### src/rtl/dds_pkg.sv
// Shared DDS definitions: load-state encoding and default datapath widths,
// common to the mealy controller and the sample reader.
package dds_pkg;
   localparam int DDS_DATA_W = 8;
   localparam int DDS_ADDR_W = 4;
   localparam int DDS_ACC_W  = 8;

   typedef enum logic [1:0] {
      ST_EMPTY   = 2'd0,
      ST_LOADING = 2'd1,
      ST_FULL    = 2'd2
   } load_state_e;
endpackage

### src/rtl/dds_sample_reader_if.sv
// Controller <-> sample reader bus; the controller is the master, the reader
// is the slave that returns ram_full and the output sample stream.
interface dds_sample_reader_if #(
   parameter int DATA_W = 8,
   parameter int ADDR_W = 4
);
   logic              clear_ram;
   logic              write_ena;
   logic              tuning_ena;
   logic              phase_ena;
   logic [DATA_W-1:0] data_in;
   logic              ram_full;
   logic [ADDR_W:0]   fill_count;
   logic              overrun;
   logic [DATA_W-1:0] sample_out;
   logic              sample_valid;

   modport master (
      output clear_ram, write_ena, tuning_ena, phase_ena, data_in,
      input  ram_full, fill_count, overrun, sample_out, sample_valid
   );
   modport slave (
      input  clear_ram, write_ena, tuning_ena, phase_ena, data_in,
      output ram_full, fill_count, overrun, sample_out, sample_valid
   );
endinterface

### src/rtl/dds_sample_ram.sv
// Simple dual-port sample memory: synchronous write, registered read.
// Contents are intentionally not reset.
module dds_sample_ram #(
   parameter int DATA_W = 8,
   parameter int ADDR_W = 4
) (
   input  logic              clk,
   input  logic              wr_en,
   input  logic [ADDR_W-1:0] wr_addr,
   input  logic [DATA_W-1:0] wr_data,
   input  logic              rd_en,
   input  logic [ADDR_W-1:0] rd_addr,
   output logic [DATA_W-1:0] rd_data
);
   localparam int DEPTH = 1 << ADDR_W;

   logic [DATA_W-1:0] mem [DEPTH];
   logic [DATA_W-1:0] rd_data_q;

   always_ff @(posedge clk) begin
      if (wr_en) mem[wr_addr] <= wr_data;
      if (rd_en) rd_data_q <= mem[rd_addr];
   end

   assign rd_data = rd_data_q;
endmodule

### src/rtl/dds_sample_reader.sv
// DDS sample reader: loads the sample RAM, latches the tuning word and runs the
// phase accumulator, streaming RAM samples with a 2-cycle read latency.
module dds_sample_reader
   import dds_pkg::*;
#(
   parameter int                DATA_W = DDS_DATA_W,
   parameter int                ADDR_W = DDS_ADDR_W,
   parameter int                ACC_W  = DDS_ACC_W,
   parameter logic [ACC_W-1:0]  TW_RST = ACC_W'(1)
) (
   input  logic                clk,
   input  logic                reset,
   dds_sample_reader_if.slave  bus
);
   localparam int DEPTH = 1 << ADDR_W;

   load_state_e       state_q, state_d;
   logic [ADDR_W:0]   fill_q, fill_d;
   logic [ACC_W-1:0]  acc_q, acc_d;
   logic [ACC_W-1:0]  tw_q, tw_d;
   logic              overrun_q, overrun_d;
   logic [DATA_W-1:0] sample_out_q, sample_out_d;
   // [0]: RAM read data valid, [1]: output register valid
   logic [1:0]        vld_pipe_q, vld_pipe_d;

   logic              smp_wr, tw_ld, step, ram_we;
   logic [DATA_W-1:0] rd_data;

   always_comb begin
      smp_wr       = bus.write_ena & ~bus.tuning_ena;
      tw_ld        = bus.write_ena &  bus.tuning_ena;
      step         = bus.phase_ena & (state_q == ST_FULL) & ~bus.clear_ram;
      state_d      = state_q;
      fill_d       = fill_q;
      acc_d        = acc_q;
      tw_d         = tw_q;
      overrun_d    = 1'b0;
      ram_we       = 1'b0;
      vld_pipe_d   = {vld_pipe_q[0], step};
      sample_out_d = sample_out_q;

      // Step reads with the old tuning word even if a new one loads this cycle
      if (tw_ld) tw_d = ACC_W'(bus.data_in);
      if (step)  acc_d = acc_q + tw_q;

      if (bus.clear_ram) begin
         state_d    = ST_EMPTY;
         fill_d     = '0;
         acc_d      = '0;
         vld_pipe_d = '0;
      end else begin
         if (vld_pipe_q[0]) sample_out_d = rd_data;
         if (smp_wr) begin
            case (state_q)
               ST_EMPTY: begin
                  ram_we  = 1'b1;
                  fill_d  = (ADDR_W+1)'(1);
                  state_d = ST_LOADING;
               end
               ST_LOADING: begin
                  ram_we = 1'b1;
                  fill_d = fill_q + (ADDR_W+1)'(1);
                  if (fill_q == (ADDR_W+1)'(DEPTH-1)) state_d = ST_FULL;
               end
               default: overrun_d = 1'b1;
            endcase
         end
      end
   end

   always_ff @(posedge clk) begin
      if (reset) begin
         state_q      <= ST_EMPTY;
         fill_q       <= '0;
         acc_q        <= '0;
         tw_q         <= TW_RST;
         overrun_q    <= 1'b0;
         sample_out_q <= '0;
         vld_pipe_q   <= '0;
      end else begin
         state_q      <= state_d;
         fill_q       <= fill_d;
         acc_q        <= acc_d;
         tw_q         <= tw_d;
         overrun_q    <= overrun_d;
         sample_out_q <= sample_out_d;
         vld_pipe_q   <= vld_pipe_d;
      end
   end

   dds_sample_ram #(.DATA_W(DATA_W), .ADDR_W(ADDR_W)) u_ram (
      .clk     (clk),
      .wr_en   (ram_we & ~reset),
      .wr_addr (fill_q[ADDR_W-1:0]),
      .wr_data (bus.data_in),
      .rd_en   (step & ~reset),
      .rd_addr (acc_q[ACC_W-1 -: ADDR_W]),
      .rd_data (rd_data)
   );

   assign bus.ram_full     = (state_q == ST_FULL);
   assign bus.fill_count   = fill_q;
   assign bus.overrun      = overrun_q;
   assign bus.sample_out   = sample_out_q;
   assign bus.sample_valid = vld_pipe_q[1];
endmodule
### src/flat_wrapper.sv
// flat-port wrapper written by rule: the top's interface ports become plain ports
module dds_sample_reader_flat import dds_pkg::*;
#(
   parameter int                DATA_W = DDS_DATA_W,
   parameter int                ADDR_W = DDS_ADDR_W,
   parameter int                ACC_W  = DDS_ACC_W,
   parameter logic [ACC_W-1:0]  TW_RST = ACC_W'(1)
)
  (clk, reset, bus_clear_ram, bus_write_ena, bus_tuning_ena, bus_phase_ena, bus_data_in, bus_ram_full, bus_fill_count, bus_overrun, bus_sample_out, bus_sample_valid);
  dds_sample_reader_if #(.DATA_W(DATA_W), .ADDR_W(ADDR_W)) bus_i ();
  input  logic clk;
  input  logic reset;
  input wire logic [$bits(bus_i.clear_ram)-1:0] bus_clear_ram;
  input wire logic [$bits(bus_i.write_ena)-1:0] bus_write_ena;
  input wire logic [$bits(bus_i.tuning_ena)-1:0] bus_tuning_ena;
  input wire logic [$bits(bus_i.phase_ena)-1:0] bus_phase_ena;
  input wire logic [$bits(bus_i.data_in)-1:0] bus_data_in;
  output wire logic [$bits(bus_i.ram_full)-1:0] bus_ram_full;
  output wire logic [$bits(bus_i.fill_count)-1:0] bus_fill_count;
  output wire logic [$bits(bus_i.overrun)-1:0] bus_overrun;
  output wire logic [$bits(bus_i.sample_out)-1:0] bus_sample_out;
  output wire logic [$bits(bus_i.sample_valid)-1:0] bus_sample_valid;
  assign bus_i.clear_ram = bus_clear_ram;
  assign bus_i.write_ena = bus_write_ena;
  assign bus_i.tuning_ena = bus_tuning_ena;
  assign bus_i.phase_ena = bus_phase_ena;
  assign bus_i.data_in = bus_data_in;
  assign bus_ram_full = bus_i.ram_full;
  assign bus_fill_count = bus_i.fill_count;
  assign bus_overrun = bus_i.overrun;
  assign bus_sample_out = bus_i.sample_out;
  assign bus_sample_valid = bus_i.sample_valid;
  dds_sample_reader #(.DATA_W(DATA_W), .ADDR_W(ADDR_W), .ACC_W(ACC_W), .TW_RST(TW_RST)) u_core (.clk(clk), .reset(reset), .bus(bus_i));
endmodule
### config.mk
export PLATFORM = asap7
export DESIGN_NAME = dds_sample_reader_flat
export DESIGN_NICKNAME = d
export VERILOG_FILES = /design/src/rtl/dds_pkg.sv /design/src/rtl/dds_sample_reader_if.sv /design/src/rtl/dds_sample_ram.sv /design/src/rtl/dds_sample_reader.sv /design/src/flat_wrapper.sv
export SDC_FILE = /design/constraint.sdc
export NUM_CORES = 1
export LEC_CHECK = 0
export BUFFER_PORTS_ARGS = -buffer_cell BUFx2_ASAP7_75t_R
export CAP_MARGIN = 20
export CORE_MARGIN = 1
export CORE_UTILIZATION = 60
export CORNER = TC
export DETAILED_ROUTE_END_ITERATION = 10
export GPL_TIMING_DRIVEN = 0
export PLACE_DENSITY = 0.81
export SYNTH_ARGS = -nofsm -noshare
export SYNTH_HDL_FRONTEND = slang
export SYNTH_SLANG_ARGS = --single-unit
### constraint.sdc
# times in ps, capacitances in fF
create_clock -name clk -period 370 [get_ports clk]
set_input_delay 37 -clock clk [delete_from_list [all_inputs] [get_ports clk]]
set_output_delay 37 -clock clk [all_outputs]
set_load 2 [all_outputs]
Yosys cells after proc, flatten, opt, wreduce, memory -nomap -nowiden
Memories as Yosys holds them, arrays and structs flattened. A register that Yosys moved wholly into a read port is not among the register bits.
Cells that the tools add are included.

word-level totals
  bits in registers = 34
  memory bits (writable) = 128
  bits of input ports = 14
  output and inout port bits = 16
  memories = 1

memory list
  memory            words  bits a word  read ports  clocked after Yosys merged registers in  wr ports  line                  text
  u_core.u_ram.mem  16     8            1           1                                        1         dds_sample_ram.sv:17  logic [DATA_W-1:0] mem [DEPTH];

operators by class
  $add $sub $neg = 2
  equality and inequality tests = 4
  muxes and demuxes = 9
  bitwise logic cells = 10
  reductions and logical operators = 8

operators with widths
  cell                                                             number
  5-bit case mux with 2 select lines                               1
  8-bit adder                                                      1
  1-bit bitwise AND                                                6
  1-bit two-way mux                                                6
  5-bit by 1-bit adder with 5-bit output, second input constant    1
  5-bit by 4-bit == test with 1-bit output, second input constant  1
  1-bit NOT                                                        4
  2-bit case mux with 2 select lines                               1
  2-bit AND reduction                                              2
  2-bit OR reduction                                               2
  3-bit AND reduction                                              1
  3-bit OR reduction                                               1
  2-bit by 1-bit == test with 1-bit output, second input constant  1
  2-bit == test, second input constant                             1
  2-bit zero test                                                  1
  2-bit two-way mux                                                1
  2-bit by 1-bit != test with 1-bit output, second input constant  1
  2-bit nonzero test                                               1

Logic depth before layout (Yosys ltp)
Gate-level depths: netlist (run 1).

  word-level depth = 8
  mapped depth = 9
  depth with buffers taken out = 7

Cells and area by module
From an unflattened synthesis (run 1), not the netlist that was laid out.

unflattened totals
  cell total of the unflattened synthesis = 904
  area, all modules = 116.450 µm²

modules (own cells, without submodules)
  module             instances  cells an instance  area each (µm²)
  dds_sample_ram     1          703                90.352
  dds_sample_reader  1          201                26.098

Worst setup path after synthesis (run 1)
No wires, ideal clock.

  path type = register -> register
  start point = reg u_core.tw_q[1]
  end point = reg u_core.acc_q[7]
  library setup time = 17.9 ps
  arrival time = 265.9 ps
  required time = 352.1 ps
  setup slack = 86.1 ps
  cell stages (with the launch flop) = 7
  path through = DFFHQNx1 -> OA211x2 -> OR5x1 -> AO31x2 -> XOR2x2 -> AND3x1 -> OA21x2

on the way
  word-level cells in the longest chain between the ends = 1

ends and longest elaborated chain
  item                      line                     text
  start: declaration        dds_sample_reader.sv:20  logic [ACC_W-1:0] tw_q, tw_d;
  start signal: assignment  dds_sample_reader.sv:84  tw_q <= tw_d;
  8-bit adder               dds_sample_reader.sv:44  if (step) acc_d = acc_q + tw_q;
  end signal: assignment    dds_sample_reader.sv:75  acc_q <= '0;
  end signal: assignment    dds_sample_reader.sv:83  acc_q <= acc_d;
  end: declaration          dds_sample_reader.sv:19  logic [ACC_W-1:0] acc_q, acc_d;

Every way passes these cells.
A chain may end at the register's enable or synchronous reset.

==> results of run 1 <==
[sequential cells by signal, summed over array words and instances (netlist names)]
signal                 flops
u_core.u_ram.mem         128
u_core.acc_q               8
u_core.bus.sample_out      8
u_core.tw_q                8
u_core.u_ram.rd_data       8
u_core.bus.fill_count      5
u_core.state_q             2
u_core.vld_pipe_q          2
u_core.bus.overrun         1
[through the flow]
step | hold WS [ps] | total power [W] | cells
6_report | 3.434 | 0.001235 | 1110
5_1_grt | 0.4716 | 0.001254 | 1110
4_1_cts | 2.396 | 0.001236 | 1110
3_5_place_dp | 55.37 | 0.0006678 | 1064
3_3_place_gp | 54.95 | 0.0006672 | 1064
2_1_floorplan | 39.77 | 0.0006521 | 933
[Yosys cell counts]
cell	n	area share, %
AND3x1	21	1.5
AOI21x1	16	1.6
OR4x1	2	0.17
INVx1	95	3.5
INVx2	4	0.20
OA21x2	82	7.1
OR2x2	5	0.37
BUFx4f	9	0.88
AO31x2	1	0.20
AND4x2	2	0.20
AO21x1	100	7.4
DFFHQNx1	170	42
BUFx2	36	2.2
AND3x4	1	0.17
OR3x1	38	2.8
BUFx6f	11	1.4
BUFx3	13	0.96
AND2x2	14	1.0
OA211x2	84	8.3
AND4x1	2	0.17
OR5x1	2	0.20
OAI21x1	6	0.59
XNOR2x2	3	0.41
AO22x1	2	0.22
XOR2x2	2	0.27
AO21x2	1	0.086
FAx1	1	0.17
OA222x2	1	0.15
AND2x4	3	0.37
MAJx2	4	0.44
NAND2x1	141	10
XNOR2x1	3	0.44
NOR3x1	1	0.14
NOR2x1	56	4.1
AOI221x1	1	0.17
[routing by layer]
metal / global-route usage (%) / wire (um) / part of all wire [%]
M2: 27.48 / 943 / 37
M3: 24.67 / 1265 / 50
M4: 2.711 / 262 / 10
M5: 2.688 / 45 / 1.8
M6: 0 / 0 / 0
M7: 0 / 0 / 0
[cells by family after synthesis]
kind of cell / after synthesis / share of synthesized area [%]
flops: 170 / 41.79
fa+ha+maj: 5 / 0.6146
xor+xnor: 8 / 1.118
simple gates: 288 / 21.69
compound gates: 294 / 25.68
buf+inv: 168 / 9.108
[layout make-up]
type	instances	area share (%)
inverters	99	3.337
flip-flops and latches	170	37.70
multi-input cells	595	44.30
plain buffers	69	4.879
well taps	102	2.262
repair buffers	43	2.384
clock inverters	2	0.1552
clock buffers	30	4.989
[worst max-delay path: cells and delay by family (launching register included)]
kind	cells	cell delay, ps
AND/OR/NAND/NOR	1	32
AO/OA/AOI/OAI	4	101
flip-flops	1	79
buffers and inverters	2	96
[worst paths after layout]
check	start	to	slack, ps	cells past startpoint
max	u_core.acc_q[6]$_SDFFE_PP0P_	u_core.u_ram.rd_data[1]$_DFFE_PP_	50	7
min	bus_data_in[5]	u_core.u_ram.mem[2][5]$_DFFE_PP_	3	3
max reg2reg	u_core.acc_q[6]$_SDFFE_PP0P_	u_core.u_ram.rd_data[1]$_DFFE_PP_	50	7
min reg2reg	u_core.u_ram.rd_data[0]$_DFFE_PP_	u_core.u_ram.rd_data[0]$_DFFE_PP_	55	1
[power groups by stage]
| stage | combinational (W) | sequential (W) | clock [W] |
|---|---|---|---|
| floorplan | 0.0000598 | 0.000592 | 0 |
| global placement | 0.0000740 | 0.000593 | 0 |
| detailed placement | 0.0000744 | 0.000593 | 0 |
| CTS | 0.0000772 | 0.000576 | 0.000582 |
| global route | 0.0000806 | 0.000575 | 0.000598 |
| finish | 0.0000775 | 0.000575 | 0.000582 |
==> impl_metrics.toml, run 1 <==
[clock_network]
cts_num_sinks = 170
clk_latency_ps = 87
cts_resized = 0
cts_tree = "done"
post-cts-setup-buffer-count = 0
h-tree-depth = 4
ctsHoldBuffers = 14
clk_pin_slew_ps = 17
cts_max_path_buffers = 2
cts_root_buf = "BUFx4"
cts_buffers = 17

[floorplanning]
die_x_um = 16.06
ioPinCount = 30
die_area_um2 = 257.9
die-height_um = 16.06
core_um2 = 192.6
row_count = 51
initial_core_util_pct = 61.59

[power]
p_switching_w = 0.0002562
vdd_ir_drop_max_mv = 4.443
p_int_w = 0.0009786
p_per_area_nw_per_um2 = 9391
p_seq_share_pct = 46.6
p_clk_share_pct = 47.1
p_leak_nw = 139.7
swShare_pct = 20.75
p_comb_share_pct = 6.3

[sta]
finalHoldViolCount = 0
fmax_mhz = 3123
tightest_slew_ps = 85.68
period_needed_ps = 320.2
setup_slack_ps = 49.83
slew_viol_final = 0
fin_skew_ps = 6.525
min_period_over_period_pct = 86.53
setup_viol = 0
grt_setup_unrepaired = "no"
timing.slew.headroom_pct = 73.23
tns_ps = 0

[route]
drcViolationCount = 0
avgViaCountPerCell = 7.513
drtIter0Drc = 203
wire_per_inst_um = 2.268
via_count = 8339
drt-total-wl_mm = 2.518
first_pass_iters = 4
final_antenna_net_count = 0

[synthesis]
ys_types = 35
ys_ff_latch = 170
syn_area_um2 = 118.6
syn_inst = 933
ys_warn_count = 1
ys_seq_area_share_pct = 41.79
syn_avg_cell_area_um2 = 0.1271
synth_nets = 948

[setup_path]
cp_data_required_time_ps = 447
critPathLaunchType = "flip-flop"
critPathArrivalTime_ps = 397
path_cells = "INVx1 > BUFx2 > OA211x2 > OR3x1 > AO21x1 > AOI21x1 > AOI21x1"
cp_slowest_cell = "DFFHQNx1"
cp_common_cell = "AOI21x1"
cp_max_fo = 10
criticalPathCategory = "reg -> reg"
cp-end-kind = "flip-flop"
cpPeakStageDelay_ps = 79

[layout]
seqCellArea_um2 = 49.57
final_nets = 1010
multi_input_area_um2 = 58.25
drive_gt1_share_pct = 34.82
post-route-util_pct = 68.28
final_cell_mix = "170 x DFFHQNx1, 141 x NAND2x1, 100 x AO21x1"
areaGrowthSynthToFinish_pct = 10.85
num-fill-cells = 983
finish.instance_area_um2 = 131.5
diodes = 0
mostFrequentLayoutCell = "DFFHQNx1"

[worst_hold_path]
min_path_type = "in -> reg"

[placed_design]
placed_area_um2 = 123.7
dp_slack_ps = 58.55
hpwlAfterDp_mm = 1.770
port_buffers = 29
place_congestion = 0.5857

[grt]
grt_pass1_wl_mm = 3.854
grt_pass1_vias = 7414
overflow = 0
grt_max_degree = 17
grt_util_all_layers_pct = 11.86

[run_status]
status = "complete, no violations"

[job]
maxCapViolCount = 0
Note: power is estimated with default switching activity, not from simulation.
==> run 2: changes to the inputs <==
--- a/config.mk
+++ b/config.mk
@@ -13,6 +13,8 @@
 export DETAILED_ROUTE_END_ITERATION = 10
 export GPL_TIMING_DRIVEN = 0
 export PLACE_DENSITY = 0.81
+export REMOVE_ABC_BUFFERS = 1
+export SETUP_SLACK_MARGIN = 20.0
 export SYNTH_ARGS = -nofsm -noshare
 export SYNTH_HDL_FRONTEND = slang
 export SYNTH_SLANG_ARGS = --single-unit
==> run 2 against run 1 <==
Compared with the run above:
- routed wire length shrank 15%
- global-route usage shrank 1.8 points
- design area shrank 4.2%
- worst setup slack lost 17 ps
- clock skew shrank 0.090 ps
- largest power group is now registers
==> impl_metrics.toml, run 2 (same netlist as run 1, synthesis figures left out) <==
[route]
first_pass_iters = 3
avgViaCountPerCell = 7.422
drcViolationCount = 0
drtIter0Drc = 165
drt-total-wl_mm = 2.138
wire_per_inst_um = 2.046
final_antenna_net_count = 0
m2_length_um = 856
m3_length_mm = 1.053
via_count = 7756
wl_m4_um = 194

[clock_network]
cts_max_path_buffers = 2
clk_pin_slew_ps = 17
cts_tree = "done"
h-tree-depth = 4
clk_latency_ps = 86
cts_num_sinks = 170
cts_buffers = 17
cts_root_buf = "BUFx4"

[worst_hold_path]
min_path_type = "in -> reg"
holdCritStartpoint = "bus_data_in[4]"

[power]
vdd_ir_drop_max_mv = 5.179
p_seq_share_pct = 48.7
p_leak_nw = 129.9
p_int_w = 0.0009317
power.total_w = 0.001184
p_per_area_nw_per_um2 = 9404
p_clk_share_pct = 45.4
p_comb_share_pct = 5.9
swShare_pct = 21.32
p_switching_w = 0.0002526

[grt]
overflow = 0
grt_max_degree = 40
grt_pass1_wl_mm = 3.389
grt_pass1_vias = 6953
grt_util_all_layers_pct = 10.10

[floorplanning]
die-height_um = 16.06
die_area_um2 = 257.9
core_um2 = 192.6
row_count = 51
initial_core_util_pct = 61.59
die_x_um = 16.06
ioPinCount = 30

[sta]
fin_skew_ps = 6.435
timing.slew.headroom_pct = 50.96
fmax_mhz = 2970
setup_viol = 0
grt_setup_unrepaired = "no"
tightest_slew_ps = 156.9
finalHoldViolCount = 0
slew_viol_final = 0
min_period_over_period_pct = 91.01
period_needed_ps = 336.8

[placed_design]
dp_cells = 998
hpwlAfterDp_mm = 1.337
place_congestion = 0.5508
port_buffers = 29

[layout]
final_nets = 945
final_cells = 1045
top_register = "u_core.u_ram.mem"
num-fill-cells = 962
areaGrowthSynthToFinish_pct = 6.170
drive_gt1_share_pct = 31.28
mostFrequentLayoutCell = "DFFHQNx1"
largest_reg_flops = 128
final_cell_mix = "167 x DFFHQNx1, 141 x NAND2x1, 100 x AO21x1"
diodes = 0

[setup_path]
cp_max_fo = 19
r2r_start = "u_core.bus.fill_count[0]$_SDFFE_PP0P_"
cp_data_required_time_ps = 448
critPathLaunch = "u_core.bus.fill_count[0]$_SDFFE_PP0P_"
critPathArrivalTime_ps = 415
critPathLaunchType = "flip-flop"
cp-end-kind = "flip-flop"
criticalPathCategory = "reg -> reg"

[run_status]
status = "complete, no violations"

[job]
maxCapViolCount = 0
## run 2: cell count changes in the layout (fill, tap and decap cells not counted), moves of 4 or more
| cell | change |
|---|---|
| INVx3 | +4 |
| BUFx3 | -11 |
| BUFx2 | -38 |
| BUFx4f | -9 |
| BUFx6f | -9 |
## run 2: final timing paths
check                                                    endpoint  slack (ps)  depth (start not counted)
worst max-delay path             u_core.u_ram.mem[3][6]$_DFFE_PP_          33                          5
worst min-delay path             u_core.u_ram.mem[8][4]$_DFFE_PP_           2                          2
worst max register to register   u_core.u_ram.mem[3][6]$_DFFE_PP_          33                          5
worst min register to register  u_core.u_ram.rd_data[2]$_DFFE_PP_          56                          1
## run 2: final cells by class
cell class	instances	area, um2	share of cell area [%]
multi-input cells	595	58.35	46.33
flip-flops and latches	170	49.66	39.43
clock buffers	28	5.788	4.596
inverters	99	4.447	3.531
repair buffers	47	4.345	3.450
well taps	102	2.974	2.362
clock inverters	4	0.3791	0.3010
## run 2: metal layers
| metal | track usage, % | up-vias | share of wire (%) |
|---|---|---|---|
| M4 | 2.319 | 40 | 9.1 |
| M3 | 20.12 | 344 | 49 |
| M5 | 2.173 | 0 | 1.6 |
| M6 | 0 | 0 | 0 |
| M7 | 0 | - | 0 |
| M2 | 24.60 | 4273 | 40 |
| M1 | - | 3099 | - |
## run 2: per-stage QoR
stage	setup WS, ps	util, %	cell area [um2]	hold WS, ps	setup TNS [ps]
finish	33.25	65.39	125.9	2.012	0
global route	20.65	65.39	125.9	0.1873	0
CTS	28.23	65.16	125.5	0.9858	0
detailed placement	-143.4	61.42	118.3	56.01	-1415
global placement	-421.7	60.91	117.3	55.67	-4880
floorplan	-324.9	-	112.2	39.77	-3345
## run 2: critical path, stage by stage, from the launching register on
cell and delay [ps]:
DFFHQNx1 77, NOR2x1 33, AND3x1 89, AND3x2 76
NOR2x1 20, AO21x2 27
## run 2: repair_timing
action | in CTS | in global routing
setup buffers | 3 | 1
setup endpoints to repair | 25 | 9
cloned | 0 | 0
pin swaps | 0 | 0
resized for setup | 9 | 3
endpoints found under the hold margin | 14 | 6
hold buffers | 8 | 3
## run 2: power by group through the flow
stage | registers (W) | logic (W) | clock network [W]
2_1_floorplan | 0.000593 | 0.0000527 | 0
3_3_place_gp | 0.000594 | 0.0000677 | 0
3_5_place_dp | 0.000594 | 0.0000683 | 0
4_1_cts | 0.000577 | 0.0000699 | 0.000539
5_1_grt | 0.000576 | 0.0000737 | 0.000555
6_report | 0.000576 | 0.0000704 | 0.000538
==> run 3: changes to the inputs <==
--- a/config.mk
+++ b/config.mk
@@ -12,7 +12,7 @@
 export CORNER = TC
 export DETAILED_ROUTE_END_ITERATION = 10
 export GPL_TIMING_DRIVEN = 0
-export PLACE_DENSITY = 0.81
+export PLACE_DENSITY = 0.8
 export REMOVE_ABC_BUFFERS = 1
 export SETUP_SLACK_MARGIN = 20.0
 export SYNTH_ARGS = -nofsm -noshare
==> run 3 against run 2 <==
Compared with the run above:
- global-route usage about the same
- register-to-register slack got worse by 5 ps
- utilization decreased by 0.31 points
- maximum frequency decreased by 1.6%
- critical path type unchanged
- largest power group unchanged
- highest routed layer unchanged
==> impl_metrics.toml, run 3 (same netlist as run 1, synthesis figures left out) <==
[floorplanning]
die-height_um = 16.06
initial_core_util_pct = 61.59
die_area_um2 = 257.9
row_count = 51
core_um2 = 192.6
ioPinCount = 30
die_x_um = 16.06

[setup_path]
cp_common_cell = "NOR2x1"
critPathArrivalTime_ps = 420
reg2reg_slack_ps = 28
cp_max_fo = 19
path_cells = "NOR2x1 > AND3x1 > AND3x2 > NOR2x1 > AO21x1"
critPathLaunchType = "flip-flop"
criticalPathCategory = "reg -> reg"
cp-end-kind = "flip-flop"
cp_data_required_time_ps = 448
cp_slowest_cell = "AND3x1"
cpPeakStageDelay_ps = 91

[route]
drcViolationCount = 0
via_count = 7841
avgViaCountPerCell = 7.503
drt-total-wl_mm = 2.141
first_pass_iters = 4
final_antenna_net_count = 0
wire_per_inst_um = 2.049
drtIter0Drc = 229

[placed_design]
hpwlAfterDp_mm = 1.322
port_buffers = 29
place_congestion = 0.5347

[layout]
diodes = 0
seqCellArea_um2 = 49.66
mostFrequentLayoutCell = "DFFHQNx1"
final_nets = 945
num-fill-cells = 965
areaGrowthSynthToFinish_pct = 5.666
multi_input_area_um2 = 58.31
final_cell_mix = "167 x DFFHQNx1, 141 x NAND2x1, 100 x AO21x1"
largest_reg_flops = 128
drive_gt1_share_pct = 31.28
top_register = "u_core.u_ram.mem"

[grt]
overflow = 0
grt_pass1_wl_mm = 3.367
grt_pass1_vias = 6803
grt_max_degree = 39
grt_util_all_layers_pct = 10.08

[clock_network]
clk_latency_ps = 87
clk_pin_slew_ps = 19
cts_num_sinks = 170
cts_buffers = 17
h-tree-depth = 4
cts_max_path_buffers = 2
cts_root_buf = "BUFx4"
cts_tree = "done"

[sta]
finalHoldViolCount = 0
slew_viol_final = 0
tightest_slew_ps = 159.7
fin_skew_ps = 7.108
min_period_over_period_pct = 92.49
setup_viol = 0
grt_setup_unrepaired = "no"
timing.slew.headroom_pct = 50.10
fmax_mhz = 2922
period_needed_ps = 342.2
tns_ps = 0

[power]
power.total_w = 0.001128
p_per_area_nw_per_um2 = 9002
p_leak_nw = 128.6
vdd_ir_drop_max_mv = 3.903

[worst_hold_path]
min_path_type = "in -> reg"

[job]
maxCapViolCount = 0

[run_status]
status = "complete, no violations"
[run 3: final timing paths]
path                                                            start                           endpoint  cells past startpoint
worst max-delay path            u_core.bus.fill_count[0]$_SDFFE_PP0P_   u_core.u_ram.mem[3][5]$_DFFE_PP_                      5
worst min-delay path                                   bus_data_in[0]  u_core.u_ram.mem[12][0]$_DFFE_PP_                      2
worst max register to register  u_core.bus.fill_count[0]$_SDFFE_PP0P_   u_core.u_ram.mem[3][5]$_DFFE_PP_                      5
worst min register to register      u_core.u_ram.rd_data[2]$_DFFE_PP_  u_core.u_ram.rd_data[2]$_DFFE_PP_                      1
[run 3: repair_timing]
action | in CTS | in global routing
hold buffers | 9 | 2
resized for setup | 9 | 3
endpoints found under the setup margin | 25 | 13
hold endpoints to repair | 15 | 7
setup buffers | 3 | 1
[run 3: routing by layer]
metal	GRT usage [%]	up-vias	wire (um)
M7	0	-	0
M6	0	0	0
M5	1.876	0	29
M4	2.590	35	198
M3	19.95	386	1036
M2	24.70	4320	876
M1	-	3100	-
[run 3: final cells by class]
type / count / share of cell area [%]
multi-input cells: 595 / 46.52
clock buffers: 23 / 3.571
clock inverters: 9 / 0.9073
repair buffers: 47 / 3.466
flip-flops and latches: 170 / 39.62
well taps: 102 / 2.373
inverters: 99 / 3.548
[run 3: critical path: cells and delay by family (launching register included)]
| family | cells | cell delay (ps) |
|---|---|---|
| flops | 1 | 78 |
| simple gates | 4 | 223 |
| compound gates | 1 | 25 |
[run 3: where the power goes]
part / leakage [nW] / internal, W / switching (W)
logic: 83.7 / 0.0000381 / 0.0000321
registers: 37.1 / 0.000564 / 0.0000117
clock network: 7.78 / 0.000263 / 0.000219
[run 3: per-stage QoR]
stage / utilization (%) / cells / cell area [um2] / setup WS (ps) / hold slack [ps]
3_5_place_dp: 61.42 / 998 / 118.3 / -142.6 / 55.97
6_report: 65.08 / 1045 / 125.3 / 27.80 / 1.818
3_3_place_gp: 60.91 / 995 / 117.3 / -438.8 / 55.58
4_1_cts: 64.91 / 1042 / 125.0 / 23.93 / 0.7318
2_1_floorplan: - / 864 / 112.2 / -324.9 / 39.77
5_1_grt: 65.08 / 1045 / 125.3 / 23.04 / 0.1278
